The PDK used here is ASAP7 with modified .lib files: the timing, capacitance and power values were changed, while the .lef, .gds and wire RC files are unchanged. All results below are for the modified .lib, and differ from what the original PDK gives.

===== src/rtl/lsu_pkg.sv =====
// Shared encodings for the load/store unit: access sizes and FSM states.
package lsu_pkg;

  localparam logic [1:0] SZ_B = 2'b00;
  localparam logic [1:0] SZ_H = 2'b01;
  localparam logic [1:0] SZ_W = 2'b10;

  typedef enum logic [2:0] {
    ST_IDLE,
    ST_ACCESS,
    ST_RDATA,
    ST_WRITE,
    ST_RESP
  } state_e;

endpackage


===== src/rtl/lsu_lane_align.sv =====
// Combinational lane handling: extracts/extends load data and merges sub-word store data into a RAM word.
module lsu_lane_align
  import lsu_pkg::*;
(
  input  logic [1:0]  size,
  input  logic [1:0]  a,
  input  logic        uns,
  input  logic [31:0] rdata,
  input  logic [31:0] wdata,
  output logic [31:0] ld_data,
  output logic [31:0] st_data
);

  logic [4:0]  b_sh;
  logic [4:0]  h_sh;
  logic [31:0] b_lane;
  logic [31:0] h_lane;

  assign b_sh   = {a, 3'b000};
  assign h_sh   = {a[1], 4'b0000};
  assign b_lane = rdata >> b_sh;
  assign h_lane = rdata >> h_sh;

  always_comb begin
    ld_data = rdata;
    st_data = wdata;
    case (size)
      SZ_B: begin
        ld_data = {{24{~uns & b_lane[7]}}, b_lane[7:0]};
        st_data = (rdata & ~(32'h0000_00FF << b_sh)) | ({24'b0, wdata[7:0]} << b_sh);
      end
      SZ_H: begin
        ld_data = {{16{~uns & h_lane[15]}}, h_lane[15:0]};
        st_data = (rdata & ~(32'h0000_FFFF << h_sh)) | ({16'b0, wdata[15:0]} << h_sh);
      end
      default: begin
        ld_data = rdata;
        st_data = wdata;
      end
    endcase
  end

endmodule


===== src/rtl/lsu.sv =====
// RV32 load/store unit driving a word-addressed single-port RAM; sub-word stores use read-modify-write.
// Alignment/illegal-size faults are detected only when LSU_ALIGN_CHECK_EN is defined.
module lsu
  import lsu_pkg::*;
#(
  parameter int ADDR_W = 32
) (
  input  logic              clk,
  input  logic              rst_n,
  input  logic              req_valid,
  output logic              req_ready,
  input  logic              req_we,
  input  logic [1:0]        req_size,
  input  logic              req_unsigned,
  input  logic [ADDR_W-1:0] req_addr,
  input  logic [31:0]       req_wdata,
  output logic              rsp_valid,
  output logic [31:0]       rsp_rdata,
  output logic              rsp_fault,
  output logic              ram_we,
  output logic [ADDR_W-1:0] ram_addr,
  output logic [31:0]       ram_wdata,
  input  logic [31:0]       ram_rdata
);

  state_e            state_q, state_d;
  logic [ADDR_W-1:0] addr_q, addr_d;
  logic [31:0]       wdata_q, wdata_d;
  logic [31:0]       rdata_q, rdata_d;
  logic [1:0]        size_q, size_d;
  logic              uns_q, uns_d;
  logic              we_q, we_d;
  logic              fault_q, fault_d;
  logic [1:0]        size_in;
  logic              fault_in;
  logic              accept;
  logic [31:0]       ld_data;
  logic [31:0]       st_data;

  assign accept = req_valid & req_ready;

`ifdef LSU_ALIGN_CHECK_EN
  assign size_in  = req_size;
  assign fault_in = (req_size == 2'b11) ||
                    ((req_size == SZ_H) && req_addr[0]) ||
                    ((req_size == SZ_W) && (req_addr[1:0] != 2'b00));
`else
  // Without checking, the illegal encoding degrades to a plain word access.
  assign size_in  = (req_size == 2'b11) ? SZ_W : req_size;
  assign fault_in = 1'b0;
`endif

  lsu_lane_align u_lane_align (
    .size    (size_q),
    .a       (addr_q[1:0]),
    .uns     (uns_q),
    .rdata   (ram_rdata),
    .wdata   (wdata_q),
    .ld_data (ld_data),
    .st_data (st_data)
  );

  always_comb begin
    state_d = state_q;
    addr_d  = addr_q;
    wdata_d = wdata_q;
    rdata_d = rdata_q;
    size_d  = size_q;
    uns_d   = uns_q;
    we_d    = we_q;
    fault_d = fault_q;
    case (state_q)
      ST_IDLE: begin
        if (accept) begin
          addr_d  = req_addr;
          wdata_d = req_wdata;
          rdata_d = 32'h0;
          size_d  = size_in;
          uns_d   = req_unsigned;
          we_d    = req_we;
          fault_d = fault_in;
          state_d = ST_ACCESS;
        end
      end
      ST_ACCESS: begin
        if (fault_q || (we_q && (size_q == SZ_W))) state_d = ST_RESP;
        else                                      state_d = ST_RDATA;
      end
      ST_RDATA: begin
        // wdata_q is reused to hold the merged word for the write-back cycle.
        if (we_q) begin
          wdata_d = st_data;
          state_d = ST_WRITE;
        end else begin
          rdata_d = ld_data;
          state_d = ST_RESP;
        end
      end
      ST_WRITE: state_d = ST_RESP;
      ST_RESP:  state_d = ST_IDLE;
      default:  state_d = ST_IDLE;
    endcase
  end

  always_ff @(posedge clk or negedge rst_n) begin
    if (!rst_n) begin
      state_q <= ST_IDLE;
      addr_q  <= '0;
      wdata_q <= 32'h0;
      rdata_q <= 32'h0;
      size_q  <= SZ_B;
      uns_q   <= 1'b0;
      we_q    <= 1'b0;
      fault_q <= 1'b0;
    end else begin
      state_q <= state_d;
      addr_q  <= addr_d;
      wdata_q <= wdata_d;
      rdata_q <= rdata_d;
      size_q  <= size_d;
      uns_q   <= uns_d;
      we_q    <= we_d;
      fault_q <= fault_d;
    end
  end

  assign req_ready = (state_q == ST_IDLE);
  assign rsp_valid = (state_q == ST_RESP);
  assign rsp_fault = rsp_valid & fault_q;
  assign rsp_rdata = rdata_q;
  assign ram_addr  = {addr_q[ADDR_W-1:2], 2'b00};
  assign ram_wdata = wdata_q;
  assign ram_we    = (state_q == ST_WRITE) ||
                     ((state_q == ST_ACCESS) && we_q && !fault_q && (size_q == SZ_W));

endmodule

===== config.mk =====
export PLATFORM = asap7
export DESIGN_NAME = lsu
export DESIGN_NICKNAME = d
export VERILOG_FILES = /design/src/rtl/lsu_pkg.sv /design/src/rtl/lsu_lane_align.sv /design/src/rtl/lsu.sv
export SDC_FILE = /design/constraint.sdc
export NUM_CORES = 1
export LEC_CHECK = 0
export BUFFER_PORTS_ARGS = -buffer_cell BUFx2_ASAP7_75t_R
export CAP_MARGIN = 20
export CORE_MARGIN = 2.5
export CORE_UTILIZATION = 59
export CORNER = WC
export DETAILED_ROUTE_END_ITERATION = 8
export PLACE_DENSITY = 0.84
export SYNTH_ARGS = -nofsm -noshare
export SYNTH_HDL_FRONTEND = slang
export SYNTH_HIERARCHICAL = 1
export SYNTH_MINIMUM_KEEP_SIZE = 0
export SYNTH_SLANG_ARGS = --single-unit
export WC_NLDM_LIB_FILES = /design/modified/asap7sc7p5t_AO_RVT_SS_nldm_211120.lib /design/modified/asap7sc7p5t_INVBUF_RVT_SS_nldm_220122.lib /design/modified/asap7sc7p5t_OA_RVT_SS_nldm_211120.lib /design/modified/asap7sc7p5t_SIMPLE_RVT_SS_nldm_211120.lib /design/modified/asap7sc7p5t_SEQ_RVT_SS_nldm_220123.lib

===== constraint.sdc =====
# times in ps, capacitances in fF
create_clock -name clk -period 2370 [get_ports clk]
set_input_delay 118.5 -clock clk [delete_from_list [all_inputs] [get_ports clk]]
set_output_delay 118.5 -clock clk [all_outputs]
set_load 5 [all_outputs]

===== asap7_excerpts/config.mk =====
# Some lines of asap7/config.mk
# The design's config.mk overrides what is set with ?=.
export DONT_USE_CELLS          = *x1p*_ASAP7* *xp*_ASAP7*
export DONT_USE_CELLS          += SDF* ICG*
export IO_PLACER_H             ?= M4
export IO_PLACER_V             ?= M5
export PLACE_DENSITY ?= 0.60
export MIN_ROUTING_LAYER       ?= M2
export MIN_CLK_ROUTING_LAYER   ?= M4
export MAX_ROUTING_LAYER       ?= M7

===== asap7_excerpts/tech.lef =====
# Some lines of asap7/lef/asap7_tech_1x_201209.lef
LAYER M1
  TYPE ROUTING ;
  DIRECTION VERTICAL ;
  PITCH 0.036 ;
  WIDTH 0.018 ;
END M1
LAYER M2
  TYPE ROUTING ;
  DIRECTION HORIZONTAL ;
  WIDTH 0.018 ;
  PITCH 0.045 0.036 ;
END M2
LAYER M3
  TYPE ROUTING ;
  DIRECTION VERTICAL ;
  PITCH 0.036 ;
  WIDTH 0.018 ;
END M3
LAYER M4
  TYPE ROUTING ;
  DIRECTION HORIZONTAL ;
  PITCH 0.048 ;
  WIDTH 0.024 ;
END M4
LAYER M5
  TYPE ROUTING ;
  DIRECTION VERTICAL ;
  PITCH 0.048 ;
  WIDTH 0.024 ;
END M5
LAYER M6
  TYPE ROUTING ;
  DIRECTION HORIZONTAL ;
  PITCH 0.064 ;
  WIDTH 0.032 ;
END M6
LAYER M7
  TYPE ROUTING ;
  DIRECTION VERTICAL ;
  PITCH 0.064 ;
  WIDTH 0.032 ;
  TYPE ROUTING ;
  DIRECTION VERTICAL ;
END M7
# Some lines of asap7/lef/asap7sc7p5t_28_R_1x_220121a.lef
SITE asap7sc7p5t
  CLASS CORE ;
  SIZE 0.054 BY 0.270 ;
END asap7sc7p5t

===== asap7_excerpts/setRC.tcl =====
# Some lines of asap7/setRC.tcl
# Resistance in kohm and capacitance in fF, per um of wire. Final timing uses extracted values instead.
set_layer_rc -layer M2 -resistance 4.62311E-02 -capacitance 1.84542E-01
set_layer_rc -layer M3 -resistance 3.63251E-02 -capacitance 1.53955E-01
set_layer_rc -layer M4 -resistance 2.03083E-02 -capacitance 1.89434E-01
set_layer_rc -layer M5 -resistance 1.93005E-02 -capacitance 1.71593E-01
set_layer_rc -layer M6 -resistance 1.18619E-02 -capacitance 1.76146E-01
set_layer_rc -layer M7 -resistance 1.25311E-02 -capacitance 1.47030E-01
set_wire_rc -signal -resistance 3.23151E-02 -capacitance 1.73323E-01
set_wire_rc -clock -resistance 5.13971E-02 -capacitance 1.44549E-01

===== asap7_excerpts/modified/cells.lib =====
/* Modified .lib (not the original ASAP7 values) */
/* Excerpt of the modified library that the flow read. It holds, for a selection of cell families,
   the type with the most total area after synthesis of run 1. Some cells of the worst setup path
   after layout of run 1 are included. Some of that path's arcs have their delay table, with only
   the index points near the path's slews and loads. Of an arc's conditions, only those that set its
   delay on the path are kept. Further tables are examples, with their first few index points only.
   All files have the units and conditions of the first. Other cells, attributes and tables are
   omitted. */
/* /design/modified/asap7sc7p5t_AO_RVT_SS_nldm_211120.lib (modified) */
library (asap7sc7p5t_AO_RVT_SS_nldm_211120) {
  delay_model : table_lookup;
  capacitive_load_unit (1,ff);
  leakage_power_unit : "1pW";
  time_unit : "1ps";
  voltage_unit : "1V";
  input_threshold_pct_fall : 50;
  input_threshold_pct_rise : 50;
  nom_voltage : 0.63;
  output_threshold_pct_fall : 50;
  output_threshold_pct_rise : 50;
  slew_lower_threshold_pct_fall : 10;
  slew_lower_threshold_pct_rise : 10;
  slew_upper_threshold_pct_fall : 90;
  slew_upper_threshold_pct_rise : 90;
  lu_table_template (delay_template_7x7_x1) {
    variable_1 : input_net_transition;
    variable_2 : total_output_net_capacitance;
  }
  power_lut_template (power_template_7x7_x1) {
    variable_1 : input_transition_time;
    variable_2 : total_output_net_capacitance;
  }
  cell (AO21x1_ASAP7_75t_R) {
    area : 0.08748;
    leakage_power () {
      value : 4180.39;
    }
    pin (Y) {
      direction : output;
      function : "(A1 * A2) + (B)";
      max_capacitance : 46.08;
      timing () {
        related_pin : "A1";
        timing_sense : positive_unate;
        timing_type : combinational;
        cell_rise (delay_template_7x7_x1) {
          index_1 ("80, 160, 320");
          index_2 ("2.88, 5.76, 11.52");
          values ( \
            "103.46, 139.46, 209.955", \
            "121.542, 157.508, 228.56", \
            "146.982, 183.346, 254.399" \
          );
        }
      }
      internal_power () {
        related_pin : "B";
        when : "(!A1 * !A2)";
        rise_power (power_template_7x7_x1) {
          index_1 ("5, 10, 20");
          index_2 ("0.72, 1.44");
          values ( \
            "0.0792647, 0.081865", \
            "0.0769687, 0.0796695", \
            "0.0727472, 0.0751369" \
          );
        }
      }
    }
    pin (A1) {
      direction : input;
      capacitance : 0.653423;
      rise_capacitance : 0.653423;
      fall_capacitance : 0.643966;
    }
    pin (A2) {
      direction : input;
      capacitance : 0.67088;
      rise_capacitance : 0.670578;
      fall_capacitance : 0.67088;
    }
    pin (B) {
      direction : input;
      capacitance : 0.672009;
      rise_capacitance : 0.667183;
      fall_capacitance : 0.672009;
    }
  }
}
/* /design/modified/asap7sc7p5t_INVBUF_RVT_SS_nldm_220122.lib (modified) */
library (asap7sc7p5t_INVBUF_RVT_SS_nldm_211120) {
  lu_table_template (delay_template_7x7_x1) {
    variable_1 : input_net_transition;
    variable_2 : total_output_net_capacitance;
  }
  cell (BUFx2_ASAP7_75t_R) {
    area : 0.0729;
    leakage_power () {
      value : 5544.55;
    }
    pin (Y) {
      direction : output;
      function : "A";
      max_capacitance : 92.16;
      timing () {
        related_pin : "A";
        timing_sense : positive_unate;
        timing_type : combinational;
        cell_rise (delay_template_7x7_x1) {
          index_1 ("5, 10, 20");
          index_2 ("1.44, 2.88");
          values ( \
            "48.3261, 58.8155", \
            "52.0823, 62.6187", \
            "59.1961, 69.6374" \
          );
        }
      }
    }
    pin (A) {
      direction : input;
      capacitance : 0.541955;
      rise_capacitance : 0.541955;
      fall_capacitance : 0.541821;
    }
  }
  cell (INVx1_ASAP7_75t_R) {
    area : 0.04374;
    leakage_power () {
      value : 1994.19;
    }
    pin (Y) {
      direction : output;
      function : "!A";
      max_capacitance : 46.08;
    }
    pin (A) {
      direction : input;
      capacitance : 0.54404;
      rise_capacitance : 0.54404;
      fall_capacitance : 0.543425;
    }
  }
  cell (INVx2_ASAP7_75t_R) {
    area : 0.05832;
    pin (Y) {
      direction : output;
      function : "!A";
      max_capacitance : 92.16;
      timing () {
        related_pin : "A";
        timing_sense : negative_unate;
        timing_type : combinational;
        cell_fall (delay_template_7x7_x1) {
          index_1 ("40, 80");
          index_2 ("5.76, 11.52");
          values ( \
            "46.0047, 66.4725", \
            "63.2275, 88.8293" \
          );
        }
      }
    }
    pin (A) {
      direction : input;
      capacitance : 1.0428;
      rise_capacitance : 1.0428;
      fall_capacitance : 1.04119;
    }
  }
}
/* /design/modified/asap7sc7p5t_OA_RVT_SS_nldm_211120.lib (modified) */
library (asap7sc7p5t_OA_RVT_SS_nldm_211120) {
  lu_table_template (delay_template_7x7_x1) {
    variable_1 : input_net_transition;
    variable_2 : total_output_net_capacitance;
  }
  cell (OA211x2_ASAP7_75t_R) {
    area : 0.11664;
    pin (Y) {
      direction : output;
      function : "(A1 * B * C) + (A2 * B * C)";
      max_capacitance : 92.16;
      timing () {
        related_pin : "C";
        timing_sense : positive_unate;
        timing_type : combinational;
        when : "(A1 * A2 * B)";
        cell_fall (delay_template_7x7_x1) {
          index_1 ("40, 80");
          index_2 ("1.44, 2.88");
          values ( \
            "138.741, 151.568", \
            "169.608, 182.273" \
          );
        }
      }
    }
    pin (A1) {
      direction : input;
      capacitance : 0.524921;
      rise_capacitance : 0.522063;
      fall_capacitance : 0.524921;
    }
    pin (A2) {
      direction : input;
      capacitance : 0.558427;
      rise_capacitance : 0.558427;
      fall_capacitance : 0.557905;
    }
    pin (B) {
      direction : input;
      capacitance : 0.423333;
      rise_capacitance : 0.423333;
      fall_capacitance : 0.417525;
    }
    pin (C) {
      direction : input;
      capacitance : 0.435181;
      rise_capacitance : 0.435181;
      fall_capacitance : 0.427192;
    }
  }
  cell (OAI22x1_ASAP7_75t_R) {
    area : 0.1458;
    leakage_power () {
      value : 3734.15;
    }
    pin (Y) {
      direction : output;
      function : "(!A1 * !A2) + (!B1 * !B2)";
      max_capacitance : 46.08;
    }
    pin (A1) {
      direction : input;
      capacitance : 1.14419;
      rise_capacitance : 1.13506;
      fall_capacitance : 1.14419;
    }
    pin (A2) {
      direction : input;
      capacitance : 1.30476;
      rise_capacitance : 1.30476;
      fall_capacitance : 1.30242;
    }
    pin (B1) {
      direction : input;
      capacitance : 1.0442;
      rise_capacitance : 1.0442;
      fall_capacitance : 1.04129;
    }
    pin (B2) {
      direction : input;
      capacitance : 1.20463;
      rise_capacitance : 1.20463;
      fall_capacitance : 1.19182;
    }
  }
}
/* /design/modified/asap7sc7p5t_SIMPLE_RVT_SS_nldm_211120.lib (modified) */
library (asap7sc7p5t_SIMPLE_RVT_SS_nldm_211120) {
  lu_table_template (delay_template_7x7_x1) {
    variable_1 : input_net_transition;
    variable_2 : total_output_net_capacitance;
  }
  power_lut_template (power_template_7x7_x1) {
    variable_1 : input_transition_time;
    variable_2 : total_output_net_capacitance;
  }
  cell (AND2x2_ASAP7_75t_R) {
    area : 0.08748;
    leakage_power () {
      value : 4697.6;
    }
    pin (Y) {
      direction : output;
      function : "(A * B)";
      max_capacitance : 92.16;
      timing () {
        related_pin : "A";
        timing_sense : positive_unate;
        timing_type : combinational;
        cell_rise (delay_template_7x7_x1) {
          index_1 ("5, 10");
          index_2 ("1.44, 2.88, 5.76");
          values ( \
            "32.8647, 39.4544, 51.0609", \
            "34.5208, 41.1073, 52.7219" \
          );
        }
      }
    }
    pin (A) {
      direction : input;
      capacitance : 0.61307;
      rise_capacitance : 0.61307;
      fall_capacitance : 0.598901;
    }
    pin (B) {
      direction : input;
      capacitance : 0.671832;
      rise_capacitance : 0.671147;
      fall_capacitance : 0.671832;
    }
  }
  cell (NAND2x1_ASAP7_75t_R) {
    area : 0.08748;
    leakage_power () {
      value : 2427.36;
    }
    pin (Y) {
      direction : output;
      function : "(!A) + (!B)";
      max_capacitance : 46.08;
      timing () {
        related_pin : "A";
        timing_sense : negative_unate;
        timing_type : combinational;
        cell_rise (delay_template_7x7_x1) {
          index_1 ("5, 10");
          index_2 ("0.72, 1.44, 2.88");
          values ( \
            "18.4174, 24.2573, 35.691", \
            "20.4404, 26.3304, 37.8116" \
          );
        }
      }
    }
    pin (A) {
      direction : input;
      capacitance : 0.998891;
      rise_capacitance : 0.998891;
      fall_capacitance : 0.963814;
    }
    pin (B) {
      direction : input;
      capacitance : 0.9984;
      rise_capacitance : 0.9983;
      fall_capacitance : 0.9984;
    }
  }
  cell (NOR2x1_ASAP7_75t_R) {
    area : 0.08748;
    leakage_power () {
      value : 3949.39;
    }
    pin (Y) {
      direction : output;
      function : "(!A * !B)";
      max_capacitance : 46.08;
      timing () {
        related_pin : "A";
        timing_sense : negative_unate;
        timing_type : combinational;
        cell_rise (delay_template_7x7_x1) {
          index_1 ("5, 10, 20");
          index_2 ("0.72, 1.44");
          values ( \
            "16.7336, 22.3138", \
            "18.6922, 24.3137", \
            "22.0826, 27.7462" \
          );
        }
      }
    }
    pin (A) {
      direction : input;
      capacitance : 1.17526;
      rise_capacitance : 1.14136;
      fall_capacitance : 1.17526;
    }
    pin (B) {
      direction : input;
      capacitance : 1.19457;
      rise_capacitance : 1.19457;
      fall_capacitance : 1.19241;
    }
  }
  cell (OR4x1_ASAP7_75t_R) {
    area : 0.10206;
    leakage_power () {
      value : 1756.02;
    }
    pin (Y) {
      direction : output;
      function : "(A) + (B) + (C) + (D)";
      max_capacitance : 46.08;
      timing () {
        related_pin : "C";
        timing_sense : positive_unate;
        timing_type : combinational;
        cell_fall (delay_template_7x7_x1) {
          index_1 ("10, 20, 40");
          index_2 ("0.72, 1.44");
          values ( \
            "107.412, 119.346", \
            "110.944, 122.864", \
            "117.478, 129.389" \
          );
        }
      }
      internal_power () {
        related_pin : "D";
        rise_power (power_template_7x7_x1) {
          index_1 ("5, 10, 20");
          index_2 ("0.72, 1.44, 2.88");
          values ( \
            "0.0776021, 0.0802971, 0.0825036", \
            "0.0758601, 0.0784937, 0.0808405", \
            "0.0725425, 0.074363, 0.0770397" \
          );
        }
      }
    }
    pin (A) {
      direction : input;
      capacitance : 0.570608;
      rise_capacitance : 0.570608;
      fall_capacitance : 0.567705;
    }
    pin (B) {
      direction : input;
      capacitance : 0.525176;
      rise_capacitance : 0.518585;
      fall_capacitance : 0.525176;
    }
    pin (C) {
      direction : input;
      capacitance : 0.521029;
      rise_capacitance : 0.512885;
      fall_capacitance : 0.521029;
    }
    pin (D) {
      direction : input;
      capacitance : 0.540694;
      rise_capacitance : 0.53075;
      fall_capacitance : 0.540694;
    }
  }
  cell (TIEHIx1_ASAP7_75t_R) {
    area : 0.04374;
    leakage_power () {
      value : 2.30218;
    }
    pin (H) {
      direction : output;
      function : "1";
    }
  }
}
/* /design/modified/asap7sc7p5t_SEQ_RVT_SS_nldm_220123.lib (modified) */
library (asap7sc7p5t_SEQ_RVT_SS_nldm_220123) {
  lu_table_template (delay_template_7x7) {
    variable_1 : input_net_transition;
    variable_2 : total_output_net_capacitance;
  }
  power_lut_template (passive_power_template_7x1) {
    variable_1 : input_transition_time;
  }
  cell (DFFASRHQNx1_ASAP7_75t_R) {
    area : 0.37908;
    leakage_power () {
      value : 7568.3;
    }
    pin (QN) {
      direction : output;
      function : "IQN";
      max_capacitance : 46.08;
      timing () {
        related_pin : "CLK";
        timing_sense : non_unate;
        timing_type : rising_edge;
        cell_rise (delay_template_7x7) {
          index_1 ("80, 160, 320");
          index_2 ("1.44, 2.88");
          values ( \
            "142.238, 160.167", \
            "162.753, 180.663", \
            "191.35, 209.26" \
          );
        }
      }
    }
    pin (CLK) {
      direction : input;
      capacitance : 0.48172;
      rise_capacitance : 0.48172;
      fall_capacitance : 0.48107;
      internal_power () {
        when : "(!D * !RESETN * !SETN * !QN)";
        rise_power (passive_power_template_7x1) {
          index_1 ("5, 10, 20");
          values ( \
            "0.199532, 0.198054, 0.195714" \
          );
        }
      }
    }
    pin (D) {
      direction : input;
      capacitance : 0.58587;
      rise_capacitance : 0.58587;
      fall_capacitance : 0.579079;
    }
    pin (RESETN) {
      direction : input;
      capacitance : 0.781468;
      rise_capacitance : 0.781468;
      fall_capacitance : 0.778183;
    }
    pin (SETN) {
      direction : input;
      capacitance : 1.13932;
      rise_capacitance : 1.13932;
      fall_capacitance : 1.13875;
    }
    ff (IQN,IQNN) {
      clear : "!SETN";
      clocked_on : "CLK";
      next_state : "!D";
      preset : "!RESETN";
    }
  }
}

(results with the modified .lib)
; Word-level counts from Yosys, hierarchy flattened
; Index checks and enable logic that the tools add are counted.
; W data, S select, Z words.
[word_totals]
regBits = 103
inputBits = 103
word_cells = 57
[classes]
eq_ne = 11
shifts = 6
mux = 13
bitwise_logic = 10
reduce_logical = 10
[ops]
columns = operator, count
row1 = $pmux W32 S2, 4
row2 = $mux W32, 4
row3 = $and A32 B32 Y32, 2
row4 = $not A32 Y32, 2
row5 = $or A32 B32 Y32, 2
row6 = $shl A16 B5 Y32, 1
row7 = $shl A16 B5 Y32 const A, 1
row8 = $shl A8 B5 Y32, 1
row9 = $shl A8 B5 Y32 const A, 1
row10 = $shr A32 B5 Y16, 1
row11 = $shr A32 B5 Y8, 1
row12 = $pmux W3 S4, 1
row13 = $mux W3, 3
row14 = $eq A3 B2 Y1 const B, 2
row15 = $eq A2 B2 Y1 const B, 2
row16 = $ne A2 B2 Y1 const B, 2
row17 = $reduce_and A4 Y1, 1
row18 = $and A1 B1 Y1, 3
row19 = $eq A3 B1 Y1 const B, 1
row20 = $eq A3 B3 Y1 const B, 1
row21 = $logic_and A1 B1 Y1, 3
row22 = $logic_not A3 Y1, 1
row23 = $ne A3 B1 Y1 const B, 1
row24 = $reduce_and A3 Y1, 1
row25 = 8 further kinds, 8

; Logic depth before layout (Yosys ltp)
; Gate-level depths: netlist of run 1.
[logic_depth]
depth_word = 7
ltp_mapped = 9
depth_no_buf = 7

; Modules after synthesis
; Netlist of run 1, hierarchy kept.
[modules_own_cells]
columns = mod, n_inst, cells_each, area_per_inst_um2, seq_area_each_um2
row1 = lsu, 1, 535, 74.854, 39.045
row2 = lsu_lane_align, 1, 202, 21.389, 0.000

; Least setup slack after synthesis of run 1
; OpenSTA, ideal clock, no wires.
[synth_path]
kind = register to register
start = register size_q[1]
end = register wdata_q[22] (netlist: ram_wdata[22])
setup_time_ps = 23.4
arrival_ps = 886.6
slack_ps = 1460.0
stages_incl_launch_ff = 10
n_path_buf = 2
synth_period_minus_slack_ps = 910.0
cell_sequence = DFFASRHQNx1 -> INVx1 -> BUFx6f -> INVx3 -> AND2x4 -> OA21x2 -> BUFx4f -> AO222x2 -> OR4x1 -> OA211x2
[synth_between]
elab_chain_len = 4
word_cells_on_any_way = 7
[synth_lines]
columns = element, line_no
row1 = start: declaration, lsu.sv:30  ; logic [1:0] size_q, size_d;
row2 = start signal: assignment, lsu.sv:120  ; size_q <= size_d;
row3 = $eq A2 B1 Y1 or $logic_not A2 Y1 (tied branches), lsu_lane_align.sv:27  ; case (size)
row4 = $pmux W32 S2 *, lsu_lane_align.sv:27
row5 = net st_data[22], lsu.sv:38  ; logic [31:0] st_data;
row6 = $mux W32 *, lsu.sv:91  ; if (we_q) begin
row7 = $pmux W32 S2 *, lsu.sv:72  ; case (state_q)
row8 = end signal: assignment, lsu.sv:118  ; wdata_q <= wdata_d;
row9 = end: declaration, lsu.sv:28  ; logic [31:0] wdata_q, wdata_d;
; The timed path passes the listed nets; every way through them passes the cells marked *. The select of a mux whose other input is x is not followed.
; A chain may end at the register's enable or synchronous reset.

; Worst setup path in the final report of run 1
[layout_path]
start = register addr_q[1]
end = register wdata_q[14] (netlist: ram_wdata[14])
[layout_between]
elab_chain_len = 7
word_cells_on_any_way = 13
[layout_lines]
columns = element, line_no
row1 = start: declaration, lsu.sv:27  ; logic [ADDR_W-1:0] addr_q, addr_d;
row2 = start signal: assignment, lsu.sv:117  ; addr_q <= addr_d;
row3 = $shl A16 B5 Y32 or $shl A8 B5 Y32 (tied branches), "lsu_lane_align.sv:34, lsu_lane_align.sv:30"
row4 = $not A32 Y32 (on tied branches), "lsu_lane_align.sv:34, lsu_lane_align.sv:30"
row5 = $and A32 B32 Y32 (on tied branches), "lsu_lane_align.sv:34, lsu_lane_align.sv:30"
row6 = $or A32 B32 Y32 (on tied branches), "lsu_lane_align.sv:34, lsu_lane_align.sv:30"
row7 = $pmux W32 S2 *, lsu_lane_align.sv:27
row8 = net st_data[14], lsu.sv:38
row9 = $mux W32 *, lsu.sv:91
row10 = $pmux W32 S2 *, lsu.sv:72
; Marks and branches as above.

; Cells and area after synthesis of run 1, for the excerpt's cell types
[synth_cell_usage]
columns = lib_cell, count, area_um2
row1 = DFFASRHQNx1, 103, 39.045
row2 = AO21x1, 85, 7.436
row3 = OR4x1, 65, 6.634
row4 = INVx1, 142, 6.211
row5 = BUFx2, 66, 4.811
row6 = OAI22x1, 32, 4.666
row7 = OA211x2, 35, 4.082
row8 = AND2x2, 38, 3.324
row9 = NOR2x1, 38, 3.324
row10 = NAND2x1, 4, 0.350
row11 = INVx2, 1, 0.058
row12 = TIEHIx1, 1, 0.044
row13 = other types (21), 127, 16.257
row14 = all cells, 737, 96.243

; Cell delays on the worst setup path of the routed design of run 1
; With extracted wires. A load is pins plus wire; the timer also models wire resistance, so a delay can differ from the table's value at that load.
[layout_path_start]
kind = register to register
launch_clk_at_ps = 221.7
[layout_arcs]
columns = lib_cell, arc, edge_in_out, wire_delay_in_ps, input_slew_ps, fanout, output_load_fF, cell_delay_ps, t_out_ps
row1 = DFFASRHQNx1, CLK to QN, rise to rise, 0.0, 101.0, 2, 2.38, 159.3, 381.0
row2 = INVx2, A to Y, rise to fall, 0.1, 74.0, 12, 9.54, 75.8, 456.9
row3 = INVx2, A to Y, fall to rise, 1.9, 96.7, 23, 17.69, 138.2, 596.9
row4 = AO21x1, A1 to Y, rise to rise, 3.2, 212.2, 9, 6.05, 169.3, 769.4
row5 = AOI21x1, B to Y, rise to fall, 0.3, 185.4, 8, 6.89, 167.0, 936.7
row6 = AO21x1, A2 to Y, fall to fall, 0.4, 219.4, 1, 0.61, 117.6, 1054.8
row7 = OR4x1, C to Y, fall to fall, 0.0, 37.8, 1, 0.57, 114.2, 1169.0
row8 = OA211x2, C to Y, fall to fall, 0.0, 44.8, 1, 0.65, 135.4, 1304.5
[layout_capture]
arrival_ps = 1304.5
required_time_ps = 2589.0
slack_ps = 1284.5

(results with the modified .lib)
==> metrics.txt, run 1 <==
hold crit path type in -> reg; final period utilization 45.8%; share of cells above drive strength 1 39.5%; WS Path Type reg -> reg; DR WL M4 472 um; Die Ht 17.8 um; status complete, no violations; M2 WL 808 um; Via Count 8298; initial core utilization 61.1%; clock insertion delay at the later pin of the skew report 225 ps; clk buf depth 2; area of the die 316 sq um; Post-CTS Setup Bufs 0; GRT Overall Usage 10.3%; Top FF cell, synth DFFASRHQNx1; unrepaired setup endpoints after global routing no; WP data required 2589 ps; Seq/Total Area, Yosys 40.6%; routed vias/inst 7.32; Cell Area, Synth 96.2 sq um; sw frac 47.5%; part of the power in registers 22.6%; synthesis-to-finish area growth 22.8%; final setup vio count 0; HPWL after detailed placement 2.09 mm; Syn Area/Cell 0.131 sq um; M3 wire length 1.30 mm; largest net degree at the start of global routing 73; pre-CTS WS 1319 ps; Final Skew 18.9 ps; core area 158 sq um; synth unique cells 33; maxcap violations 0; Worst setup SP type flip-flop; CTS clk-pin slew, worst paths 105 ps; Setup crit end kind flip-flop; Clock Power Share 10.6%; CTS buffer count 9; # diodes 0; critical path arrival 1305 ps; H-tree depth 3; # port buffers 199; Sink Count 103; Pre-antenna DRT Iters 5; row count 46; Synth async-reset ratio 100%; CTS tree done; Psw 0.000153 W; min Tclk post-route 1085 ps; most frequent cells in the layout 270 x BUFx2, 136 x INVx1, 103 x DFFASRHQNx1, 103 x TIEHIx1, 85 x AO21x1; Seq cells post-synth 103; WHS Path Cells 3; leakage power 2660 nW; cts hold-fix bufs 38; logic gate share of total power 66.8%; Clock Tree Root BUFx4; P per Cell Area 2720 nW/um^2; Max Fclk 0.921 GHz; ANT nets after route 0; Remaining DRCs 0; RD Place Congestion 0.636; Rel. slew slack 13.9%; drt wl/cell 2.48 um; CP Max Fanout 23; number of I/O pins 203; Worst Reg-to-Reg Cells 7; Pins Over Slew Limit 0; Final Worst Setup Slack 1285 ps; first-pass GRT wire length 4.18 mm; VDD IR max 1.20 mV; Synth warnings 33; Gate Count Post-Synth 737; internal power 0.000166 W; Fill cells 868; Final nets 1140; Remaining Overflow, GRT 0; most common cell after layout, fill and taps aside BUFx2; Die Span X 17.8 um; iteration-0 DRC count of the detailed router 373; Final Routed Wirelength 2.82 mm; Worst Tran Pin Value 275 ps; setup_tns 0 ps; final hold viol count 0; vias in the first global route 7382
## critical path: stages (launching register included)
cell and delay (ps):
DFFASRHQNx1 159, INVx2 76, INVx2 138, AO21x1 169, AOI21x1 167, AO21x1 118, OR4x1 114, OA211x2 135
## stage by stage
stage | util [%] | total power, W | hold WS [ps] | area (sq um) | cells
floorplan | - | 0.000263 | 80.9 | 101 | 841
global placement | 70.1 | 0.000283 | 134 | 110 | 1049
detailed placement | 70.1 | 0.000284 | 133 | 110 | 1049
CTS | 73.6 | 0.000319 | 0.202 | 116 | 1103
global route | 75.0 | 0.000332 | -1.03 | 118 | 1134
finish | 75.0 | 0.000322 | 16.9 | 118 | 1134
## cell families after synthesis
family | synth area share, %
AO/OA/AOI/OAI | 24.9
buffers and inverters | 15.9
flip-flops | 40.6
other | 0.0909
AND/OR/NAND/NOR | 18.6
## power groups by stage
stage | sequential (W) | combinational (W) | clock [W]
floorplan | 0.0000702 | 0.000193 | 0
global placement | 0.0000730 | 0.000210 | 0
detailed placement | 0.0000733 | 0.000211 | 0
CTS | 0.0000725 | 0.000213 | 0.0000341
global route | 0.0000738 | 0.000223 | 0.0000353
finish | 0.0000727 | 0.000215 | 0.0000342
## registers in the layout (all words and copies together), names as in the netlist
register,count
state_q,3
size_q,2
rsp_rdata,32
uns_q,1
we_q,1
addr_q,32
ram_wdata,32
## final cells by class
type	instances	area, sq um	share of cell area, %
inverters	144	6.46	5.47
well taps	92	2.68	2.27
multi-input cells	393	41.9	35.4
clock inverters	5	0.773	0.654
flip-flops and latches	103	39.0	33.0
clock buffers	11	1.79	1.52
tie cells	106	4.64	3.92
repair buffers	280	20.9	17.7
## synthesized netlist by cell type (all sizes together) (2+ instances only)
library cell | n | area [sq um]
AND2 | 39 | 3.47
AND3 | 21 | 1.84
AO21 | 85 | 7.44
AO22 | 10 | 1.31
AO221 | 8 | 1.17
AO222 | 23 | 4.02
BUF | 95 | 8.92
DFFASRHQN | 103 | 39.0
INV | 144 | 6.34
NAND2 | 6 | 0.642
NOR2 | 38 | 3.32
OA21 | 6 | 0.612
OA211 | 35 | 4.08
OAI21 | 2 | 0.233
OAI22 | 32 | 4.67
OR3 | 17 | 1.49
OR4 | 65 | 6.63
## layer usage
metal	vias up	global-route usage (%)
M1	3007	-
M2	4291	20.8
M3	823	19.1
M4	171	5.49
M5	4	5.67
M6	2	0
M7	-	0
## final timing paths
path,from,slack (ps),to
worst max-delay path,addr_q[1],1285,ram_wdata[14]
worst min-delay path,req_addr[18],17,addr_q[18]
worst max register to register,addr_q[1],1285,ram_wdata[14]
worst min register to register,rsp_rdata[7],131,rsp_rdata[7]
max in group asynchronous,rst_n,2219,ram_wdata[14]
min in group asynchronous,rst_n,37,addr_q[23]
No activity file was read; power rests on OpenSTA's default activity.
==> run 2: changes to the inputs <==
- ABC_AREA: unset -> 1
- CORE_UTILIZATION: 59 -> 57
- PLACE_DENSITY: 0.84 -> 0.8
- clock period: 2370 -> 1030 ps (I/O delays scaled with it)
(results with the modified .lib)
==> metrics.txt, run 2 <==
VDD IR max 2.99 mV (was 1.20 mV); Synth async-reset ratio 100% (unchanged); routed vias/inst 6.32 (was 7.32); area of the die 387 sq um (was 316 sq um); most frequent cells in the layout 463 x BUFx2, 320 x NAND2x1, 116 x NAND3x1, 110 x INVx1 (was 270 x BUFx2, 136 x INVx1, 103 x DFFASRHQNx1, 103 x TIEHIx1, 85 x AO21x1); dominant cells by area after synthesis DFFASRHQNx1 32%, NAND2x1 23%, NAND3x1 15% (was DFFASRHQNx1 41%, AO21x1 7.7%, OR4x1 6.9%); Final nets 1580 (was 1140); Fill cells 1005 (was 868); most area-hungry cell type in the Yosys netlist DFFASRHQNx1 (unchanged); unrepaired setup endpoints after global routing no (unchanged); Remaining DRCs 0 (unchanged); GRT Overall Usage 10.1% (was 10.3%); clk buf depth 2 (unchanged); Pins Over Slew Limit 0 (unchanged); Synth warnings 33 (unchanged); Rel. slew slack 12.5% (was 13.9%); status complete, no violations (unchanged); row count 53 (was 46); setup_tns 0 ps (unchanged); Yosys top cell area share 31.8% (was 40.6%); vias in the first global route 9413 (was 7382); leakage power 3870 nW (was 2660 nW); synth unique cells 25 (was 33); RD Place Congestion 0.584 (was 0.636); CTS buffer count 9 (unchanged); Seq/Total Area, Yosys 31.8% (was 40.6%); CTS tree done (unchanged); top post-synthesis cells by count 320 x NAND2x1, 116 x NAND3x1, 114 x INVx1 (was 142 x INVx1, 103 x DFFASRHQNx1, 85 x AO21x1); Max Fclk 1.00 GHz (was 0.921 GHz); Top FF cell, synth DFFASRHQNx1 (unchanged); CP Max Fanout 12 (was 23); Final Routed Wirelength 3.31 mm (was 2.82 mm); # port buffers 199 (unchanged); largest net degree at the start of global routing 86 (was 73); FF-to-FF setup slack 33 ps (was 1285 ps); final hold viol count 0 (unchanged); WS Path Type reg -> reg (unchanged); HPWL after detailed placement 2.28 mm (was 2.09 mm); number of I/O pins 203 (unchanged); H-tree depth 3 (unchanged); Final Worst Setup Slack 32.8 ps (was 1285 ps); synthesis-to-finish area growth 31.4% (was 22.8%); core area 209 sq um (was 158 sq um); # diodes 0 (unchanged); ANT nets after route 0 (unchanged); CTS clk-pin slew, worst paths 105 ps (about the same); count leader, synth NAND2x1 (was INVx1); WP data required 1216 ps (was 2589 ps); Cell Count, Final, Fillers Out 1587 (was 1134); pre-CTS WS 137 ps (was 1319 ps); P per Cell Area 5490 nW/um^2 (was 2720 nW/um^2); Power Total 0.000886 W (was 0.000322 W); min Tclk post-route 997 ps (was 1085 ps); Die Span X 19.7 um (was 17.8 um); iteration-0 DRC count of the detailed router 203 (was 373); Via Count 10000 (was 8298); clock insertion delay at the later pin of the skew report 228 ps (was 225 ps); share of cells above drive strength 1 38.8% (was 39.5%); Clock Tree Root BUFx4 (unchanged); drt wl/cell 2.08 um (was 2.48 um); final period utilization 96.8% (was 45.8%); Remaining Overflow, GRT 0 (unchanged); Setup crit end kind flip-flop (unchanged); final setup vio count 0 (unchanged); Sink Count 103 (unchanged); Cell Area, Synth 123 sq um (was 96.2 sq um); most common cell after layout, fill and taps aside BUFx2 (unchanged); Die Ht 19.7 um (was 17.8 um); first-pass GRT wire length 5.04 mm (was 4.18 mm); Gate Count Post-Synth 973 (was 737); Syn Area/Cell 0.126 sq um (was 0.131 sq um); initial core utilization 58.6% (was 61.1%); Worst Tran Pin Value 280 ps (was 275 ps); critical path arrival 1183 ps (was 1305 ps); hold crit path type in -> reg (unchanged); Seq cells post-synth 103 (unchanged); Final Skew 20.1 ps (was 18.9 ps); # placed instances 1314 (was 1049); maxcap violations 0 (unchanged); Pre-antenna DRT Iters 6 (was 5); Worst setup SP type flip-flop (unchanged)
run 2: changes by cell type after synthesis, moves of 17 or more:
| cell | previous run | this run |
|---|---|---|
| AO21x1 | 85 | 8 |
| AO222x2 | 23 | 0 |
| AOI22x1 | 0 | 19 |
| INVx1 | 142 | 114 |
| NAND2x1 | 4 | 320 |
| NAND3x1 | 0 | 116 |
| NOR2x1 | 38 | 76 |
| OA211x2 | 35 | 0 |
| OAI22x1 | 32 | 0 |
| OR3x1 | 17 | 0 |
| OR4x1 | 65 | 0 |
run 2: cell type report:
class,count,area (sq um),area share (%)
Sequential cell,103,39.0,24.2
Tie cell,106,4.64,2.87
Clock inverter,5,1.25,0.777
Tap cell,106,3.09,1.92
Timing Repair Buffer,480,36.4,22.6
Clock buffer,10,1.36,0.840
Inverter,117,5.31,3.29
Multi-Input combinational cell,660,70.2,43.5
run 2: cell families after synthesis:
logic type,synth area share [%]
flip-flops,31.8
AND/OR/NAND/NOR,50.9
buffers and inverters,10.9
AO/OA/AOI/OAI,6.29
other,0.0712
run 2: power by group:
group          leakage, nW  switching, W  internal [W]
Sequential             445     0.0000187      0.000140
Clock                  106     0.0000378     0.0000317
Combinational         3310      0.000378      0.000275
Total                 3870      0.000435      0.000447
run 2: what timing repair did:
action | 4_1_cts | 5_1_grt
endpoints found under the hold margin | 145 | 0
hold buffers | 258 | 0
setup buffers | 0 | 0
setup endpoints to repair | 0 | 1
run 2: layer usage:
| metal | share of wire [%] | up-vias | global-route usage (%) | wire [um] |
|---|---|---|---|---|
| M7 | 0 | - | 0 | 0 |
| M6 | 0 | 0 | 0 | 0 |
| M5 | 5.8 | 0 | 3.84 | 191 |
| M4 | 12 | 139 | 3.46 | 408 |
| M3 | 50 | 737 | 21.2 | 1660 |
| M2 | 32 | 5312 | 20.7 | 1050 |
| M1 | - | 3839 | - | - |
run 2: worst paths after layout:
path,from,end,cells after the start
worst max-delay path,size_q[0],ram_wdata[20],11
worst min-delay path,req_wdata[23],ram_wdata[23],7
worst max register to register,size_q[0],ram_wdata[20],11
worst min register to register,addr_q[10],addr_q[10],2
max in group asynchronous,rst_n,ram_wdata[21],4
min in group asynchronous,rst_n,state_q[0],4
run 2: metrics by stage:
stage               hold WS, ps  util (%)  cell area (sq um)
global placement            107      66.8                140
CTS                        2.65      77.0                161
floorplan                  13.9         -                127
finish                     13.0      77.0                161
detailed placement          107      66.8                140
global route               3.89      77.0                161
run 2: critical path, stage by stage, from the launching register on:
cell and delay, ps:
DFFASRHQNx1 162, INVx1 85, INVx1 70, AOI211x1 156, BUFx4f 181, NAND2x1 44
NAND3x1 49, NAND3x1 31, NAND2x1 44, BUFx2 75, NAND2x1 23, NAND2x1 32
==> run 3: changes to the inputs <==
- PLACE_DENSITY: 0.8 -> 0.84
(results with the modified .lib)
==> metrics.txt, run 3 (same netlist as run 2, synthesis figures left out) <==
status complete, no violations (unchanged); final period utilization 97.0% (was 96.8%); hold crit path type in -> reg (unchanged); clk buf depth 2 (unchanged); CP Max Fanout 14 (was 12); RD Place Congestion 0.579 (was 0.584); Max Fclk 1.00 GHz (about the same); iteration-0 DRC count of the detailed router 221 (was 203); initial core utilization 58.6% (unchanged); maxcap violations 0 (unchanged); CTS buffer count 9 (unchanged); Final Core Density 76.6% (was 77.0%); WP data required 1214 ps (was 1216 ps); min Tclk post-route 999 ps (was 997 ps); setup_tns 0 ps (unchanged); Final Skew 20.5 ps (was 20.1 ps); H-tree depth 3 (unchanged); Worst Reg-to-Reg Cells 10 (was 11); HPWL after detailed placement 2.33 mm (was 2.28 mm); CTS clk-pin slew, worst paths 101 ps (was 105 ps); GRT Overall Usage 10.3% (was 10.1%); DR WL M4 443 um (was 408 um); unrepaired setup endpoints after global routing no (unchanged); Crit. Startpoint size_q[1] (was size_q[0]); Clock Tree Root BUFx4 (unchanged); Pre-antenna DRT Iters 6 (unchanged); Rel. slew slack 12.3% (was 12.5%); row count 53 (unchanged); area of the die 387 sq um (unchanged); final hold viol count 0 (unchanged); Sink Count 103 (unchanged); most common cell after layout, fill and taps aside BUFx2 (unchanged); critical path arrival 1183 ps (about the same); first-pass GRT wire length 5.07 mm (was 5.04 mm); CTS tree done (unchanged); Die Span X 19.7 um (unchanged); Final Worst Setup Slack 30.7 ps (was 32.8 ps); crit-path leading delay family buffers and inverters (unchanged); critical path depth 10 (was 11); max incr delay on CP 193 ps (was 181 ps); Remaining Overflow, GRT 0 (unchanged); share of cells above drive strength 1 38.4% (was 38.8%); largest net degree at the start of global routing 55 (was 86); placed inst area 140 sq um (about the same); VDD IR max 2.12 mV (was 2.99 mV); Setup crit end kind flip-flop (unchanged); FF-to-FF setup slack 31 ps (was 33 ps); Die Ht 19.7 um (unchanged); ANT nets after route 0 (unchanged); Pins Over Slew Limit 0 (unchanged); Cell Count, Final, Fillers Out 1579 (was 1587); # diodes 0 (unchanged); Crit Reg-Reg Startpoint size_q[1] (was size_q[0]); synthesis-to-finish area growth 30.6% (was 31.4%); core area 209 sq um (unchanged); Bufs and invs on worst path 4 (unchanged); drt wl/cell 2.13 um (was 2.08 um); routed vias/inst 6.44 (was 6.32); most frequent cells in the layout 454 x BUFx2, 320 x NAND2x1, 116 x NAND3x1, 110 x INVx1 (was 463 x BUFx2, 320 x NAND2x1, 116 x NAND3x1, 110 x INVx1); P per Cell Area 5560 nW/um^2 (was 5490 nW/um^2); Slowest-stage cell, CP BUFx2 (was BUFx4f); Worst Tran Pin Value 281 ps (was 280 ps); Final nets 1571 (was 1580); M3 wire length 1.68 mm (was 1.66 mm); number of I/O pins 203 (unchanged); vias in the first global route 9306 (was 9413); Worst setup SP type flip-flop (unchanged); Post-CTS Setup Bufs 0 (unchanged); Reg-to-Reg End rsp_rdata[10] (was ram_wdata[20]); pre-CTS WS 116 ps (was 137 ps); # placed instances 1316 (was 1314); leakage power 3840 nW (was 3870 nW); cell repeated most along the worst path NAND2x1 (unchanged); # port buffers 199 (unchanged); Remaining DRCs 0 (unchanged); final instance area 160 sq um (was 161 sq um); crit path cell chain INVx4 -> INVx2 -> AND3x1 -> NOR2x2 -> BUFx2 -> AOI22x1 -> BUFx2 -> NAND2x1 -> NAND2x1 -> NAND2x1 (was INVx1 -> INVx1 -> AOI211x1 -> BUFx4f -> NAND2x1 -> NAND3x1 -> NAND3x1 -> NAND2x1 -> BUFx2 -> NAND2x1 -> NAND2x1); final setup vio count 0 (unchanged); Via Count 10200 (was 10000); Setup crit end rsp_rdata[10] (was ram_wdata[20]); WS Path Type reg -> reg (unchanged); clock insertion delay at the later pin of the skew report 227 ps (was 228 ps); Final Routed Wirelength 3.36 mm (was 3.31 mm); M2 WL 1.03 mm (was 1.05 mm)
## run 3: cell count changes in the layout (fill, tap and decap cells not counted), sizes merged
cell,before,now
BUF,490,482
INV,119,121
CKINVDC,3,1
## run 3: worst register-to-register path: stages (launching register included)
cell	delay, ps
DFFASRHQNx1	173
INVx4	84
INVx2	45
AND3x1	75
NOR2x2	109
BUFx2	194
AOI22x1	73
BUFx2	106
NAND2x1	30
NAND2x1	30
NAND2x1	42
## run 3: area by class of cell
class | instances | area [sq um]
Fill cell | 983 | 49.1
Sequential cell | 103 | 39.0
Multi-Input combinational cell | 660 | 70.2
Clock buffer | 11 | 1.79
Tie cell | 106 | 4.64
Inverter | 117 | 5.34
Clock inverter | 5 | 0.656
Tap cell | 106 | 3.09
Timing Repair Buffer | 471 | 35.5
## run 3: layer usage
layer / track usage (%) / share of wire (%) / up-vias
M7: 0 / 0 / -
M6: 0 / 0 / 0
M5: 3.68 / 6.2 / 0
M4: 3.54 / 13 / 161
M3: 21.8 / 50 / 788
M2: 20.7 / 31 / 5390
M1: - / - / 3823
## run 3: metrics by stage
step | hold WS, ps | total power (W)
4_1_cts | 0.646 | 0.000885
5_1_grt | 0.377 | 0.000919
3_5_place_dp | 114 | 0.000776
3_3_place_gp | 113 | 0.000771
6_report | 10.9 | 0.000891
2_1_floorplan | 13.9 | 0.000698
## run 3: worst min-delay path by stage
stage | end | start | cells past startpoint | slack, ps
after floorplan | addr_q[0] | rst_n | 0 | 14
after global placement | addr_q[28] | rst_n | 1 | 113
after detailed placement | addr_q[28] | rst_n | 1 | 114
after CTS | addr_q[1] | req_addr[1] | 5 | 0.6
after global routing | rsp_rdata[6] | ram_rdata[22] | 6 | 0.4
final | rsp_rdata[2] | ram_rdata[2] | 6 | 11
## run 3: where the power goes
part	switching (W)	internal, W
Clock	0.0000366	0.0000398
Sequential	0.0000192	0.000140
Combinational	0.000380	0.000271
## run 3: what timing repair did
item,4_1_cts,5_1_grt
hold endpoints to repair,150,1
hold buffers,246,1
setup endpoints to repair,0,12
